## config.mk

```make
export PLATFORM = ihp-sg13g2
export DESIGN_NAME = reg_write_queue_flat
export DESIGN_NICKNAME = d
export VERILOG_FILES = /design/src/rtl/reg_write_queue_if.sv /design/src/rtl/reg_write_queue.sv /design/src/flat_wrapper.sv
export SDC_FILE = /design/constraint.sdc
export NUM_CORES = 1
export LEC_CHECK = 0
export BUFFER_PORTS_ARGS = -buffer_cell sg13g2_buf_2
export CAP_MARGIN = 20
export CELL_PAD_IN_SITES_DETAIL_PLACEMENT = 0
export CELL_PAD_IN_SITES_GLOBAL_PLACEMENT = 2
export CORE_MARGIN = 30
export CORE_UTILIZATION = 44
export CTS_CLUSTER_SIZE = 7
export DETAILED_ROUTE_END_ITERATION = 8
export PLACE_DENSITY = 0.85
export SLEW_MARGIN = 0
export SYNTH_ARGS = -nofsm -noshare
export SYNTH_HDL_FRONTEND = slang
export SYNTH_SLANG_ARGS = --single-unit
export TNS_END_PERCENT = 20
```

## constraint.sdc

```tcl
create_clock -name clk -period 3.4 [get_ports clk]
set_input_delay 0.34 -clock clk [delete_from_list [all_inputs] [get_ports clk]]
set_output_delay 0.34 -clock clk [all_outputs]
set_load 0.05 [all_outputs]
```

## src/rtl/reg_write_queue_if.sv

```systemverilog
// Request/write-port bundle between the two write producers, the queue and the register block.
interface reg_write_queue_if #(
  parameter int ADDR_W = 8,
  parameter int DATA_W = 16,
  parameter int DEPTH  = 4
);
  localparam int CNT_W = $clog2(DEPTH) + 1;

  logic              Req0_Valid;
  logic [ADDR_W-1:0] Req0_Addr;
  logic [DATA_W-1:0] Req0_Data;
  logic              Req0_Ready;
  logic              Req1_Valid;
  logic [ADDR_W-1:0] Req1_Addr;
  logic [DATA_W-1:0] Req1_Data;
  logic              Req1_Ready;
  logic              Hold;
  logic [ADDR_W-1:0] Addr_In;
  logic [DATA_W-1:0] Data_In;
  logic              WE;
  logic [CNT_W-1:0]  Count;
  logic              Full;
  logic              Empty;

  modport master (
    output Req0_Valid, Req0_Addr, Req0_Data, Req1_Valid, Req1_Addr, Req1_Data, Hold,
    input  Req0_Ready, Req1_Ready, Addr_In, Data_In, WE, Count, Full, Empty
  );

  modport slave (
    input  Req0_Valid, Req0_Addr, Req0_Data, Req1_Valid, Req1_Addr, Req1_Data, Hold,
    output Req0_Ready, Req1_Ready, Addr_In, Data_In, WE, Count, Full, Empty
  );
endinterface

```

## src/rtl/reg_write_queue.sv

```systemverilog
// Two-source round-robin register write queue draining one write per cycle onto
// the register block's Addr_In/Data_In/WE port.
module reg_write_queue #(
  parameter int ADDR_W = 8,
  parameter int DATA_W = 16,
  parameter int DEPTH  = 4
) (
  input logic              clk,
  input logic              rst,
  reg_write_queue_if.slave bus
);
  localparam int PTR_W = (DEPTH > 1) ? $clog2(DEPTH) : 1;
  localparam int CNT_W = $clog2(DEPTH) + 1;
  localparam int ENT_W = ADDR_W + DATA_W;

  logic [ENT_W-1:0]  r_mem [DEPTH];
  logic [PTR_W-1:0]  r_wptr;
  logic [PTR_W-1:0]  r_rptr;
  logic [CNT_W-1:0]  r_count;
  logic              r_full;
  logic              r_empty;
  logic              r_prio;
  logic              r_we;
  logic [ADDR_W-1:0] r_addr;
  logic [DATA_W-1:0] r_data;

  logic              w_grant0;
  logic              w_grant1;
  logic              w_push;
  logic              w_pop;
  logic              w_contend;
  logic [ENT_W-1:0]  w_entry;
  logic [CNT_W-1:0]  w_count_nxt;

  // Grant uses only registered Full, so a same-cycle pop never opens a slot
  always_comb begin
    w_grant0 = 1'b0;
    w_grant1 = 1'b0;
    if (r_full) begin
      w_grant0 = 1'b0;
      w_grant1 = 1'b0;
    end else if (bus.Req0_Valid && bus.Req1_Valid) begin
      w_grant0 = ~r_prio;
      w_grant1 = r_prio;
    end else begin
      w_grant0 = bus.Req0_Valid;
      w_grant1 = bus.Req1_Valid;
    end
  end

  assign w_push    = w_grant0 | w_grant1;
  assign w_pop     = ~r_empty & ~bus.Hold;
  assign w_contend = bus.Req0_Valid & bus.Req1_Valid & w_push;
  assign w_entry   = w_grant1 ? {bus.Req1_Addr, bus.Req1_Data} : {bus.Req0_Addr, bus.Req0_Data};

  // Occupancy after this edge's push/pop
  always_comb begin
    w_count_nxt = r_count;
    case ({w_push, w_pop})
      2'b10:   w_count_nxt = r_count + CNT_W'(1);
      2'b01:   w_count_nxt = r_count - CNT_W'(1);
      default: w_count_nxt = r_count;
    endcase
  end

  // Storage, pointers, priority and the registered write port
  always_ff @(posedge clk or posedge rst) begin
    if (rst) begin
      for (int i = 0; i < DEPTH; i++) begin
        r_mem[i] <= {ENT_W{1'b0}};
      end
      r_wptr  <= {PTR_W{1'b0}};
      r_rptr  <= {PTR_W{1'b0}};
      r_count <= {CNT_W{1'b0}};
      r_full  <= 1'b0;
      r_empty <= 1'b1;
      r_prio  <= 1'b0;
      r_we    <= 1'b0;
      r_addr  <= {ADDR_W{1'b0}};
      r_data  <= {DATA_W{1'b0}};
    end else begin
      if (w_push) begin
        r_mem[r_wptr] <= w_entry;
        r_wptr        <= r_wptr + PTR_W'(1);
      end
      if (w_pop) begin
        {r_addr, r_data} <= r_mem[r_rptr];
        r_rptr           <= r_rptr + PTR_W'(1);
        r_we             <= 1'b1;
      end else begin
        r_we <= 1'b0;
      end
      if (w_contend) begin
        r_prio <= ~r_prio;
      end
      r_count <= w_count_nxt;
      r_full  <= (w_count_nxt == CNT_W'(DEPTH));
      r_empty <= (w_count_nxt == {CNT_W{1'b0}});
    end
  end

  assign bus.Req0_Ready = w_grant0;
  assign bus.Req1_Ready = w_grant1;
  assign bus.Addr_In    = r_addr;
  assign bus.Data_In    = r_data;
  assign bus.WE         = r_we;
  assign bus.Count      = r_count;
  assign bus.Full       = r_full;
  assign bus.Empty      = r_empty;
endmodule
```

## src/flat_wrapper.sv

```systemverilog
// flat-port wrapper written by rule: the top's interface ports become plain ports
module reg_write_queue_flat 
#(
  parameter int ADDR_W = 8,
  parameter int DATA_W = 16,
  parameter int DEPTH  = 4
)
  (clk, rst, bus_Req0_Valid, bus_Req0_Addr, bus_Req0_Data, bus_Req1_Valid, bus_Req1_Addr, bus_Req1_Data, bus_Hold, bus_Req0_Ready, bus_Req1_Ready, bus_Addr_In, bus_Data_In, bus_WE, bus_Count, bus_Full, bus_Empty);
  reg_write_queue_if #(.ADDR_W(ADDR_W), .DATA_W(DATA_W), .DEPTH(DEPTH)) bus_i ();
  input logic clk;
  input logic rst;
  input wire logic [$bits(bus_i.Req0_Valid)-1:0] bus_Req0_Valid;
  input wire logic [$bits(bus_i.Req0_Addr)-1:0] bus_Req0_Addr;
  input wire logic [$bits(bus_i.Req0_Data)-1:0] bus_Req0_Data;
  input wire logic [$bits(bus_i.Req1_Valid)-1:0] bus_Req1_Valid;
  input wire logic [$bits(bus_i.Req1_Addr)-1:0] bus_Req1_Addr;
  input wire logic [$bits(bus_i.Req1_Data)-1:0] bus_Req1_Data;
  input wire logic [$bits(bus_i.Hold)-1:0] bus_Hold;
  output wire logic [$bits(bus_i.Req0_Ready)-1:0] bus_Req0_Ready;
  output wire logic [$bits(bus_i.Req1_Ready)-1:0] bus_Req1_Ready;
  output wire logic [$bits(bus_i.Addr_In)-1:0] bus_Addr_In;
  output wire logic [$bits(bus_i.Data_In)-1:0] bus_Data_In;
  output wire logic [$bits(bus_i.WE)-1:0] bus_WE;
  output wire logic [$bits(bus_i.Count)-1:0] bus_Count;
  output wire logic [$bits(bus_i.Full)-1:0] bus_Full;
  output wire logic [$bits(bus_i.Empty)-1:0] bus_Empty;
  assign bus_i.Req0_Valid = bus_Req0_Valid;
  assign bus_i.Req0_Addr = bus_Req0_Addr;
  assign bus_i.Req0_Data = bus_Req0_Data;
  assign bus_i.Req1_Valid = bus_Req1_Valid;
  assign bus_i.Req1_Addr = bus_Req1_Addr;
  assign bus_i.Req1_Data = bus_Req1_Data;
  assign bus_i.Hold = bus_Hold;
  assign bus_Req0_Ready = bus_i.Req0_Ready;
  assign bus_Req1_Ready = bus_i.Req1_Ready;
  assign bus_Addr_In = bus_i.Addr_In;
  assign bus_Data_In = bus_i.Data_In;
  assign bus_WE = bus_i.WE;
  assign bus_Count = bus_i.Count;
  assign bus_Full = bus_i.Full;
  assign bus_Empty = bus_i.Empty;
  reg_write_queue #(.ADDR_W(ADDR_W), .DATA_W(DATA_W), .DEPTH(DEPTH)) u_core (.clk(clk), .rst(rst), .bus(bus_i));
endmodule
```

==> results of run 1 <==
==> worst max-delay path: stages, from the launching register on <==
cell	delay [ns]
sg13g2_dfrbpq_1	0.35
sg13g2_buf_1	0.37
sg13g2_buf_1	0.37
sg13g2_mux4_1	0.31
sg13g2_mux2_1	0.11
==> area by class of cell <==
cell class / instances / share of cell area (%)
Clock buffer: 49 / 11.5
Timing Repair Buffer: 130 / 8.35
Inverter: 7 / 0.373
Sequential cell: 131 / 48.9
Multi-Input combinational cell: 210 / 30.8
Clock inverter: 3 / 0.124
==> cell usage after synthesis, drive strengths merged <==
master | instances | area share (%)
mux4 | 24 | 8.2
nor3 | 3 | 0.44
a221oi | 1 | 0.13
or4 | 1 | 0.13
dfrbpq | 131 | 58
or2 | 2 | 0.18
buf | 25 | 5.5
a21oi | 2 | 0.16
inv | 7 | 0.44
xnor2 | 7 | 0.91
and2 | 2 | 0.16
and3 | 2 | 0.23
nand2b | 3 | 0.24
nor2b | 1 | 0.082
mux2 | 144 | 24
nor4 | 2 | 0.29
nand3 | 4 | 0.33
a22oi | 2 | 0.20
nand2 | 4 | 0.29
nor2 | 5 | 0.39
o21ai | 1 | 0.082
==> report_power, final <==
group          internal (mW)  total, mW  switching (mW)
clock                   1.39       1.95           0.552
sequential              3.19       3.51           0.315
combinational           1.19       2.13           0.932
total                   5.78       7.58            1.80
==> worst max path at each step <==
stage | from | end | slack (ns) | cells past startpoint
finish | u_core.r_rptr[0] | u_core.bus.Addr_In[4] | 1.78 | 4
global route | u_core.bus.Full | u_core.r_mem[18] | 1.69 | 6
CTS | u_core.bus.Full | u_core.r_mem[18] | 1.78 | 6
detailed placement | bus_Req0_Valid | u_core.r_mem[14] | 1.55 | 8
global placement | bus_Req0_Valid | u_core.r_mem[15] | 1.60 | 8
floorplan | rst | u_core.bus.Addr_In[0] | 0.61 | 1
==> registers in the layout (all words and copies together) (netlist names) <==
name,flops
u_core.bus.WE,1
u_core.r_wptr,2
u_core.bus.Addr_In,8
u_core.r_rptr,2
u_core.r_prio,1
u_core.r_mem,96
u_core.bus.Empty,1
u_core.bus.Count,3
u_core.bus.Full,1
u_core.bus.Data_In,16
==> kinds of logic after synthesis <==
| family | share of synthesized area (%) |
|---|---|
| flip-flops | 57.7 |
| AND/OR/NAND/NOR | 2.77 |
| AO/OA/AOI/OAI | 0.571 |
| XOR/XNOR | 0.914 |
| multiplexers | 32.1 |
| buffers and inverters | 5.89 |
==> metal layers <==
metal / wire (um) / GRT usage (%)
Metal2: 10700 / 13.4
Metal3: 8730 / 8.93
Metal4: 78 / 0
Metal5: 1 / 0
==> report_table.html, run 1 <==
<table>
<tr><th>Metric</th><th>Value</th></tr>
<tr><th colspan="2">Outcome</th></tr>
<tr><td>Status</td><td>finished, violations left</td></tr>
<tr><td>Failing checks</td><td>max-fanout violations</td></tr>
<tr><th colspan="2">Placed design</th></tr>
<tr><td>Quantity of I/O buffers inserted on ports</td><td>84</td></tr>
<tr><td>Detailed placement HPWL</td><td>~15 mm</td></tr>
<tr><td>GPL Wtd Cong</td><td>0.526</td></tr>
<tr><td>Placement Setup Slack</td><td>1.55 ns</td></tr>
<tr><td>Count of placed standard cells including taps</td><td>478</td></tr>
<tr><td>Standard cell area after detailed placement</td><td>11,600 um^2</td></tr>
<tr><th colspan="2">Routing</th></tr>
<tr><td>Iteration-0 DRC Markers</td><td>~140</td></tr>
<tr><td>Routed Wire Length</td><td>19.5 mm</td></tr>
<tr><td>First-pass iteration count of the detailed router</td><td>4</td></tr>
<tr><td>Post-DR vias/cell</td><td>6.53</td></tr>
<tr><td>Remaining number of nets flagged by the antenna check after routing</td><td>0</td></tr>
<tr><td>Total number of vias</td><td>3,463</td></tr>
<tr><td>Post-detailed-route wirelength per cell</td><td>36.9 um</td></tr>
<tr><td>Number of design rule violations left after detail routing</td><td>0</td></tr>
<tr><th colspan="2">Worst setup path</th></tr>
<tr><td>Worst Setup End Kind</td><td>register</td></tr>
<tr><td>Worst-path fanout max</td><td>7</td></tr>
<tr><td>R2r worst-path depth</td><td>4</td></tr>
<tr><td>Crit Reg-Reg Endpoint</td><td>u_core.bus.Addr_In[4]</td></tr>
<tr><td>R2r setup slk</td><td>1.78 ns</td></tr>
<tr><td>Critical path required time</td><td>3.65 ns</td></tr>
<tr><td>Kind of critical path</td><td>register to register</td></tr>
<tr><td>Startpoint of the worst register-to-register path</td><td>u_core.r_rptr[0]</td></tr>
<tr><td>Critical Path AT</td><td>1.87 ns</td></tr>
<tr><td>Worst setup SP type</td><td>register</td></tr>
<tr><th colspan="2">Hold path</th></tr>
<tr><td>Hold Path Origin</td><td>bus_Req0_Valid</td></tr>
<tr><td>Hold-critical path depth</td><td>3</td></tr>
<tr><td>Class of the tightest hold or removal check</td><td>input pin to register</td></tr>
<tr><td>Capture endpoint of the worst hold path</td><td>u_core.r_prio</td></tr>
<tr><th colspan="2">STA</th></tr>
<tr><td>Post-Route Hold Slack</td><td>0.202 ns</td></tr>
<tr><td>Clock skew after layout</td><td>0.00951 ns</td></tr>
<tr><td>Time the worst path needs with I/O delays and setup</td><td>1.62 ns</td></tr>
<tr><td>Number of max-fanout violations in the final report</td><td>1</td></tr>
<tr><td>Fraction of the cycle the final worst path needs</td><td>47.8%</td></tr>
<tr><td>Slew at the pin with the worst max-slew slack</td><td>0.361 ns</td></tr>
<tr><td>Number of pins exceeding their max-slew limit in the final report</td><td>0</td></tr>
<tr><td>Final setup violation count</td><td>0</td></tr>
<tr><td>Final Hold Viols</td><td>0</td></tr>
<tr><td>Setup WS post-layout</td><td>1.78 ns</td></tr>
<tr><td>Max frequency</td><td>roughly 620 MHz</td></tr>
<tr><td>TNS Setup</td><td>0 ns</td></tr>
<tr><td>RSZ-0062 raised after global routing</td><td>false</td></tr>
<tr><td>Relative max-transition margin</td><td>about 86%</td></tr>
<tr><th colspan="2">Global routing</th></tr>
<tr><td>Global route overflow</td><td>0</td></tr>
<tr><td>Global Route Usage Sum</td><td>between 5 and 6%</td></tr>
<tr><td>Vias in the first global route</td><td>~4,000</td></tr>
<tr><td>Wire length of the first global-routing pass</td><td>29.4 mm</td></tr>
<tr><td>Largest net degree at the start of global routing</td><td>17</td></tr>
<tr><td>Number of antenna violations at the first check in global routing</td><td>0</td></tr>
<tr><th colspan="2">Cells and area</th></tr>
<tr><td>Final cell utilization of the core</td><td>between 50% and 60%</td></tr>
<tr><td>Final Instance Count excl. Fillers</td><td>between 500 and 600</td></tr>
<tr><td>Final antenna diode count</td><td>0</td></tr>
<tr><td>Post-synthesis to final-layout area growth</td><td>18.1%</td></tr>
<tr><td>FILL cells</td><td>between 1,000 and 1,500</td></tr>
<tr><td>Final instance area</td><td>13,100 um^2</td></tr>
<tr><td>Highest-count cells in the layout ignoring fill and taps</td><td>sg13g2_dfrbpq_1, sg13g2_mux2_1, sg13g2_buf_2</td></tr>
<tr><td>Layout net count</td><td>582</td></tr>
<tr><td>Share of cells above drive strength 1</td><td>31.7%</td></tr>
<tr><td>Storage element area</td><td>approximately 6400 um^2</td></tr>
<tr><td>Total area of multi-input combinational cells</td><td>4040 um^2</td></tr>
<tr><td>Most common cell after layout, fill and taps aside</td><td>sg13g2_dfrbpq_1</td></tr>
<tr><th colspan="2">Clocking</th></tr>
<tr><td>H-tree lvl count</td><td>5</td></tr>
<tr><td>Post_cts resized</td><td>0</td></tr>
<tr><td>CTS sink count</td><td>131</td></tr>
<tr><td>Library cell used as clock root buffer</td><td>sg13g2_buf_8</td></tr>
<tr><td>Insertion delay to the later sink of the worst-skew pair</td><td>approximately 0.37 ns</td></tr>
<tr><td>CTS tree</td><td>built</td></tr>
<tr><td>Maximum count of clock buffers along a single path</td><td>3</td></tr>
<tr><td>Total CTS buffers</td><td>49</td></tr>
<tr><td>Hold bufs inserted after CTS</td><td>0</td></tr>
<tr><td>Clock slew at reported path FFs</td><td>roughly 0.02 ns</td></tr>
<tr><td>Post-CTS Setup Bufs</td><td>0</td></tr>
<tr><th colspan="2">Floorplanning</th></tr>
<tr><td>Chip height</td><td>219 um</td></tr>
<tr><td>Site row count</td><td>about 40</td></tr>
<tr><td>Starting utilization of the core area</td><td>45.3%</td></tr>
<tr><td>Total I/O pin count</td><td>85</td></tr>
<tr><td>Die Footprint</td><td>approximately 48,000 um^2</td></tr>
<tr><td>Inserted tap cell count</td><td>0</td></tr>
<tr><td>Floorplan die width</td><td>219 um</td></tr>
<tr><td>Std-Cell Core Area</td><td>between 20,000 and 25,000 um^2</td></tr>
<tr><th colspan="2">Synth</th></tr>
<tr><td>Total of warnings raised by yosys</td><td>1</td></tr>
<tr><td>Net count of the mapped netlist</td><td>426</td></tr>
<tr><td>Post-synthesis sequential element count</td><td>about 130</td></tr>
<tr><td>Post-synthesis instance total</td><td>between 300 and 400</td></tr>
<tr><td>Post-synth design cell area</td><td>11,100 um^2</td></tr>
<tr><td>Mean cell area of the mapped netlist</td><td>29.8 um^2</td></tr>
<tr><td>Number of library cell types mapped by synthesis</td><td>32</td></tr>
<tr><td>Sequential share of the synthesized area</td><td>57.7%</td></tr>
<tr><th colspan="2">Power and ir drop</th></tr>
<tr><td>Sum of internal, switching and leakage power</td><td>7.58 mW</td></tr>
<tr><td>Static leakage</td><td>~830 nW</td></tr>
<tr><td>Max IR drop VDD</td><td>3.65 mV</td></tr>
<tr><td>Power density over cell area</td><td>578 nW/um^2</td></tr>
<tr><th colspan="2">Flow run</th></tr>
<tr><td>Max-cap violation count</td><td>0</td></tr>
</table>
No activity file was read; power rests on OpenSTA's default activity.
==> inputs of run 2 (changes only) <==
--- a/config.mk
+++ b/config.mk
@@ -10,10 +10,10 @@
 export CELL_PAD_IN_SITES_DETAIL_PLACEMENT = 0
 export CELL_PAD_IN_SITES_GLOBAL_PLACEMENT = 2
 export CORE_MARGIN = 30
-export CORE_UTILIZATION = 44
+export CORE_UTILIZATION = 40
 export CTS_CLUSTER_SIZE = 7
 export DETAILED_ROUTE_END_ITERATION = 8
-export PLACE_DENSITY = 0.85
+export PLACE_DENSITY = 0.82
 export SLEW_MARGIN = 0
 export SYNTH_ARGS = -nofsm -noshare
 export SYNTH_HDL_FRONTEND = slang
==> constraint.sdc (replaced) <==
create_clock -name clk -period 1.3 [get_ports clk]
set_input_delay 0.13 -clock clk [delete_from_list [all_inputs] [get_ports clk]]
set_output_delay 0.13 -clock clk [all_outputs]
set_load 0.05 [all_outputs]
==> report_table.html, run 2 (synthesized netlist as in run 1, its figures left out) <==
<table>
<tr><th>Metric</th><th>Value</th></tr>
<tr><th colspan="2">Outcome</th></tr>
<tr><td>Status</td><td>finished, violations left</td></tr>
<tr><td>Failing checks</td><td>max-fanout violations</td></tr>
<tr><th colspan="2">Hold path</th></tr>
<tr><td>Class of the tightest hold or removal check</td><td>input pin to register</td></tr>
<tr><td>Capture endpoint of the worst hold path</td><td>u_core.r_mem[91]</td></tr>
<tr><td>Hold Path Origin</td><td>bus_Req1_Addr[3]</td></tr>
<tr><td>Hold-critical path depth</td><td>3</td></tr>
<tr><th colspan="2">Clocking</th></tr>
<tr><td>H-tree lvl count</td><td>5</td></tr>
<tr><td>CTS sink count</td><td>between 100 and 150</td></tr>
<tr><td>Library cell used as clock root buffer</td><td>sg13g2_buf_8</td></tr>
<tr><td>Maximum count of clock buffers along a single path</td><td>3</td></tr>
<tr><td>CTS tree</td><td>built</td></tr>
<tr><td>Total CTS buffers</td><td>49</td></tr>
<tr><td>Insertion delay to the later sink of the worst-skew pair</td><td>0.37 ns</td></tr>
<tr><td>Clock slew at reported path FFs</td><td>0.03 ns</td></tr>
<tr><th colspan="2">STA</th></tr>
<tr><td>Time the worst path needs with I/O delays and setup</td><td>about 1.2 ns</td></tr>
<tr><td>TNS Setup</td><td>0 ns</td></tr>
<tr><td>Number of pins exceeding their max-slew limit in the final report</td><td>0</td></tr>
<tr><td>Clock skew after layout</td><td>0.0117 ns</td></tr>
<tr><td>Final Hold Viols</td><td>0</td></tr>
<tr><td>Slew at the pin with the worst max-slew slack</td><td>0.293 ns</td></tr>
<tr><td>Setup WS post-layout</td><td>0.0806 ns</td></tr>
<tr><td>Max frequency</td><td>820 MHz</td></tr>
<tr><td>Post-Route Hold Slack</td><td>0.0780 ns</td></tr>
<tr><td>RSZ-0062 raised after global routing</td><td>false</td></tr>
<tr><td>Number of max-fanout violations in the final report</td><td>1</td></tr>
<tr><td>Relative max-transition margin</td><td>88.3%</td></tr>
<tr><td>Final setup violation count</td><td>0</td></tr>
<tr><td>Fraction of the cycle the final worst path needs</td><td>a little over nine tenths</td></tr>
<tr><th colspan="2">Worst setup path</th></tr>
<tr><td>Worst setup SP type</td><td>register</td></tr>
<tr><td>Critical Path AT</td><td>1.09 ns</td></tr>
<tr><td>Worst-path fanout max</td><td>3</td></tr>
<tr><td>Critical path required time</td><td>1.17 ns</td></tr>
<tr><td>R2r worst-path depth</td><td>6</td></tr>
<tr><td>R2r setup slk</td><td>0.10 ns</td></tr>
<tr><td>Launching element of the worst setup path</td><td>u_core.r_prio</td></tr>
<tr><td>Crit Reg-Reg Endpoint</td><td>u_core.r_mem[9]</td></tr>
<tr><td>Startpoint of the worst register-to-register path</td><td>u_core.r_prio</td></tr>
<tr><td>Worst Setup End Kind</td><td>output port</td></tr>
<tr><td>Kind of critical path</td><td>register to output port</td></tr>
<tr><th colspan="2">Cells and area</th></tr>
<tr><td>Max reg flops</td><td>96</td></tr>
<tr><td>Final instance area</td><td>approximately 13,000 um^2</td></tr>
<tr><td>Share of cells above drive strength 1</td><td>between 30% and 40%</td></tr>
<tr><td>Highest-count cells in the layout ignoring fill and taps</td><td>sg13g2_dfrbpq_1, sg13g2_mux2_1, sg13g2_buf_2</td></tr>
<tr><td>Final Instance Count excl. Fillers</td><td>551</td></tr>
<tr><td>Post-synthesis to final-layout area growth</td><td>20.8%</td></tr>
<tr><td>Register with the most flip-flops</td><td>u_core.r_mem</td></tr>
<tr><td>Most common cell after layout, fill and taps aside</td><td>sg13g2_dfrbpq_1</td></tr>
<tr><td>Layout net count</td><td>603</td></tr>
<tr><td>FILL cells</td><td>1,475</td></tr>
<tr><td>Final antenna diode count</td><td>0</td></tr>
<tr><th colspan="2">Power and ir drop</th></tr>
<tr><td>Switching part of the total power</td><td>23.5%</td></tr>
<tr><td>Proportion of power drawn by flip-flops and latches</td><td>a little under half</td></tr>
<tr><td>Part of the total power dissipated in combinational logic</td><td>slightly below 30%</td></tr>
<tr><td>Internal cell power</td><td>~15 mW</td></tr>
<tr><td>Clock power frac</td><td>25.5%</td></tr>
<tr><td>Static leakage</td><td>1010 nW</td></tr>
<tr><td>Max IR drop VDD</td><td>between 10 and 15 mV</td></tr>
<tr><td>Power density over cell area</td><td>about 1500 nW/um^2</td></tr>
<tr><td>Net switching power figure</td><td>4.71 mW</td></tr>
<tr><th colspan="2">Routing</th></tr>
<tr><td>First-pass iteration count of the detailed router</td><td>6</td></tr>
<tr><td>Remaining number of nets flagged by the antenna check after routing</td><td>0</td></tr>
<tr><td>Routed Wire Length</td><td>19.8 mm</td></tr>
<tr><td>Number of design rule violations left after detail routing</td><td>0</td></tr>
<tr><td>Post-detailed-route wirelength per cell</td><td>36.0 um</td></tr>
<tr><td>Total number of vias</td><td>3,460</td></tr>
<tr><td>Iteration-0 DRC Markers</td><td>roughly 140</td></tr>
<tr><td>Post-DR vias/cell</td><td>6.28</td></tr>
<tr><th colspan="2">Placed design</th></tr>
<tr><td>Detailed placement HPWL</td><td>14.9 mm</td></tr>
<tr><td>Standard cell area after detailed placement</td><td>11,900 um^2</td></tr>
<tr><td>GPL Wtd Cong</td><td>approximately 0.5</td></tr>
<tr><td>Placement Setup Slack</td><td>0.0696 ns</td></tr>
<tr><td>Quantity of I/O buffers inserted on ports</td><td>84</td></tr>
<tr><td>Count of placed standard cells including taps</td><td>495</td></tr>
<tr><th colspan="2">Global routing</th></tr>
<tr><td>Number of antenna violations at the first check in global routing</td><td>0</td></tr>
<tr><td>Wire length of the first global-routing pass</td><td>~30 mm</td></tr>
<tr><td>Global Route Usage Sum</td><td>under 10%</td></tr>
<tr><td>Largest net degree at the start of global routing</td><td>17</td></tr>
<tr><td>Global route overflow</td><td>0</td></tr>
<tr><td>Vias in the first global route</td><td>3,910</td></tr>
<tr><th colspan="2">Floorplanning</th></tr>
<tr><td>Starting utilization of the core area</td><td>40.2%</td></tr>
<tr><td>Chip height</td><td>227 um</td></tr>
<tr><td>Inserted tap cell count</td><td>0</td></tr>
<tr><td>Total I/O pin count</td><td>85</td></tr>
<tr><td>Floorplan die width</td><td>227 um</td></tr>
<tr><td>Site row count</td><td>44</td></tr>
<tr><td>Std-Cell Core Area</td><td>between 20,000 and 30,000 um^2</td></tr>
<tr><td>Die Footprint</td><td>51,400 um^2</td></tr>
<tr><th colspan="2">Flow run</th></tr>
<tr><td>Max-cap violation count</td><td>0</td></tr>
</table>
[run 2: cell types whose count changed in the layout (fill, tap and decap cells not counted)]
cell	before	now
sg13g2_buf_2	84	98
sg13g2_buf_8	33	36
sg13g2_dlygate4sd3_1	0	2
sg13g2_buf_4	0	7
sg13g2_inv_1	8	7
sg13g2_inv_4	2	3
sg13g2_buf_1	46	41
[run 2: how the worst max path moves through the flow]
stage,slack (ns),to,depth (start not counted)
after floorplan,0.16,u_core.r_mem[10],6
after global placement,0.12,u_core.r_mem[13],6
after detailed placement,0.07,u_core.r_mem[9],6
after CTS,0.03,bus_Req1_Ready,4
after global routing,0.005,bus_Req1_Ready,4
final,0.08,bus_Req1_Ready,4
[run 2: worst max-delay path: stages (launching register included)]
cell and delay (ns):
sg13g2_dfrbpq_1 0.19, sg13g2_nand2b_1 0.09, sg13g2_and3_2 0.17, sg13g2_buf_1 0.12, sg13g2_buf_4 0.15
[run 2: cell type report]
type | count | area [um^2] | area share, %
Clock buffer | 49 | 1500 | 11.2
Timing Repair Buffer | 151 | 1390 | 10.4
Inverter | 7 | 54.4 | 0.405
Sequential cell | 131 | 6420 | 47.8
Multi-Input combinational cell | 210 | 4040 | 30.1
Clock inverter | 3 | 16.3 | 0.122
[run 2: per-stage QoR]
step / total power, mW / utilization (%)
CTS: 20.2 / 48.6
global route: 20.8 / 48.6
finish: 20.0 / 48.6
global placement: 14.9 / 42.9
detailed placement: 15.0 / 42.9
floorplan: 14.0 / -
[run 2: power by group through the flow]
stage | logic (mW) | registers (mW) | clock network, mW
after floorplan | 4.40 | 9.57 | 0
after global placement | 5.77 | 9.12 | 0
after detailed placement | 5.84 | 9.19 | 0
after CTS | 5.88 | 9.15 | 5.13
after global routing | 6.20 | 9.31 | 5.33
final | 5.79 | 9.11 | 5.11
[run 2: what timing repair did]
action,CTS,global route
hold buffers,2,0
setup buffers,2,0
setup endpoints to repair,1,1
pin swaps,1,0
hold endpoints to repair,1,0
resized for setup,0,1
[run 2: metal layers]
layer | routed length, um | GRT usage [%]
Metal2 | 11000 | 12.8
Metal3 | 8670 | 8.47
Metal4 | 102 | 0
Metal5 | 0 | 0
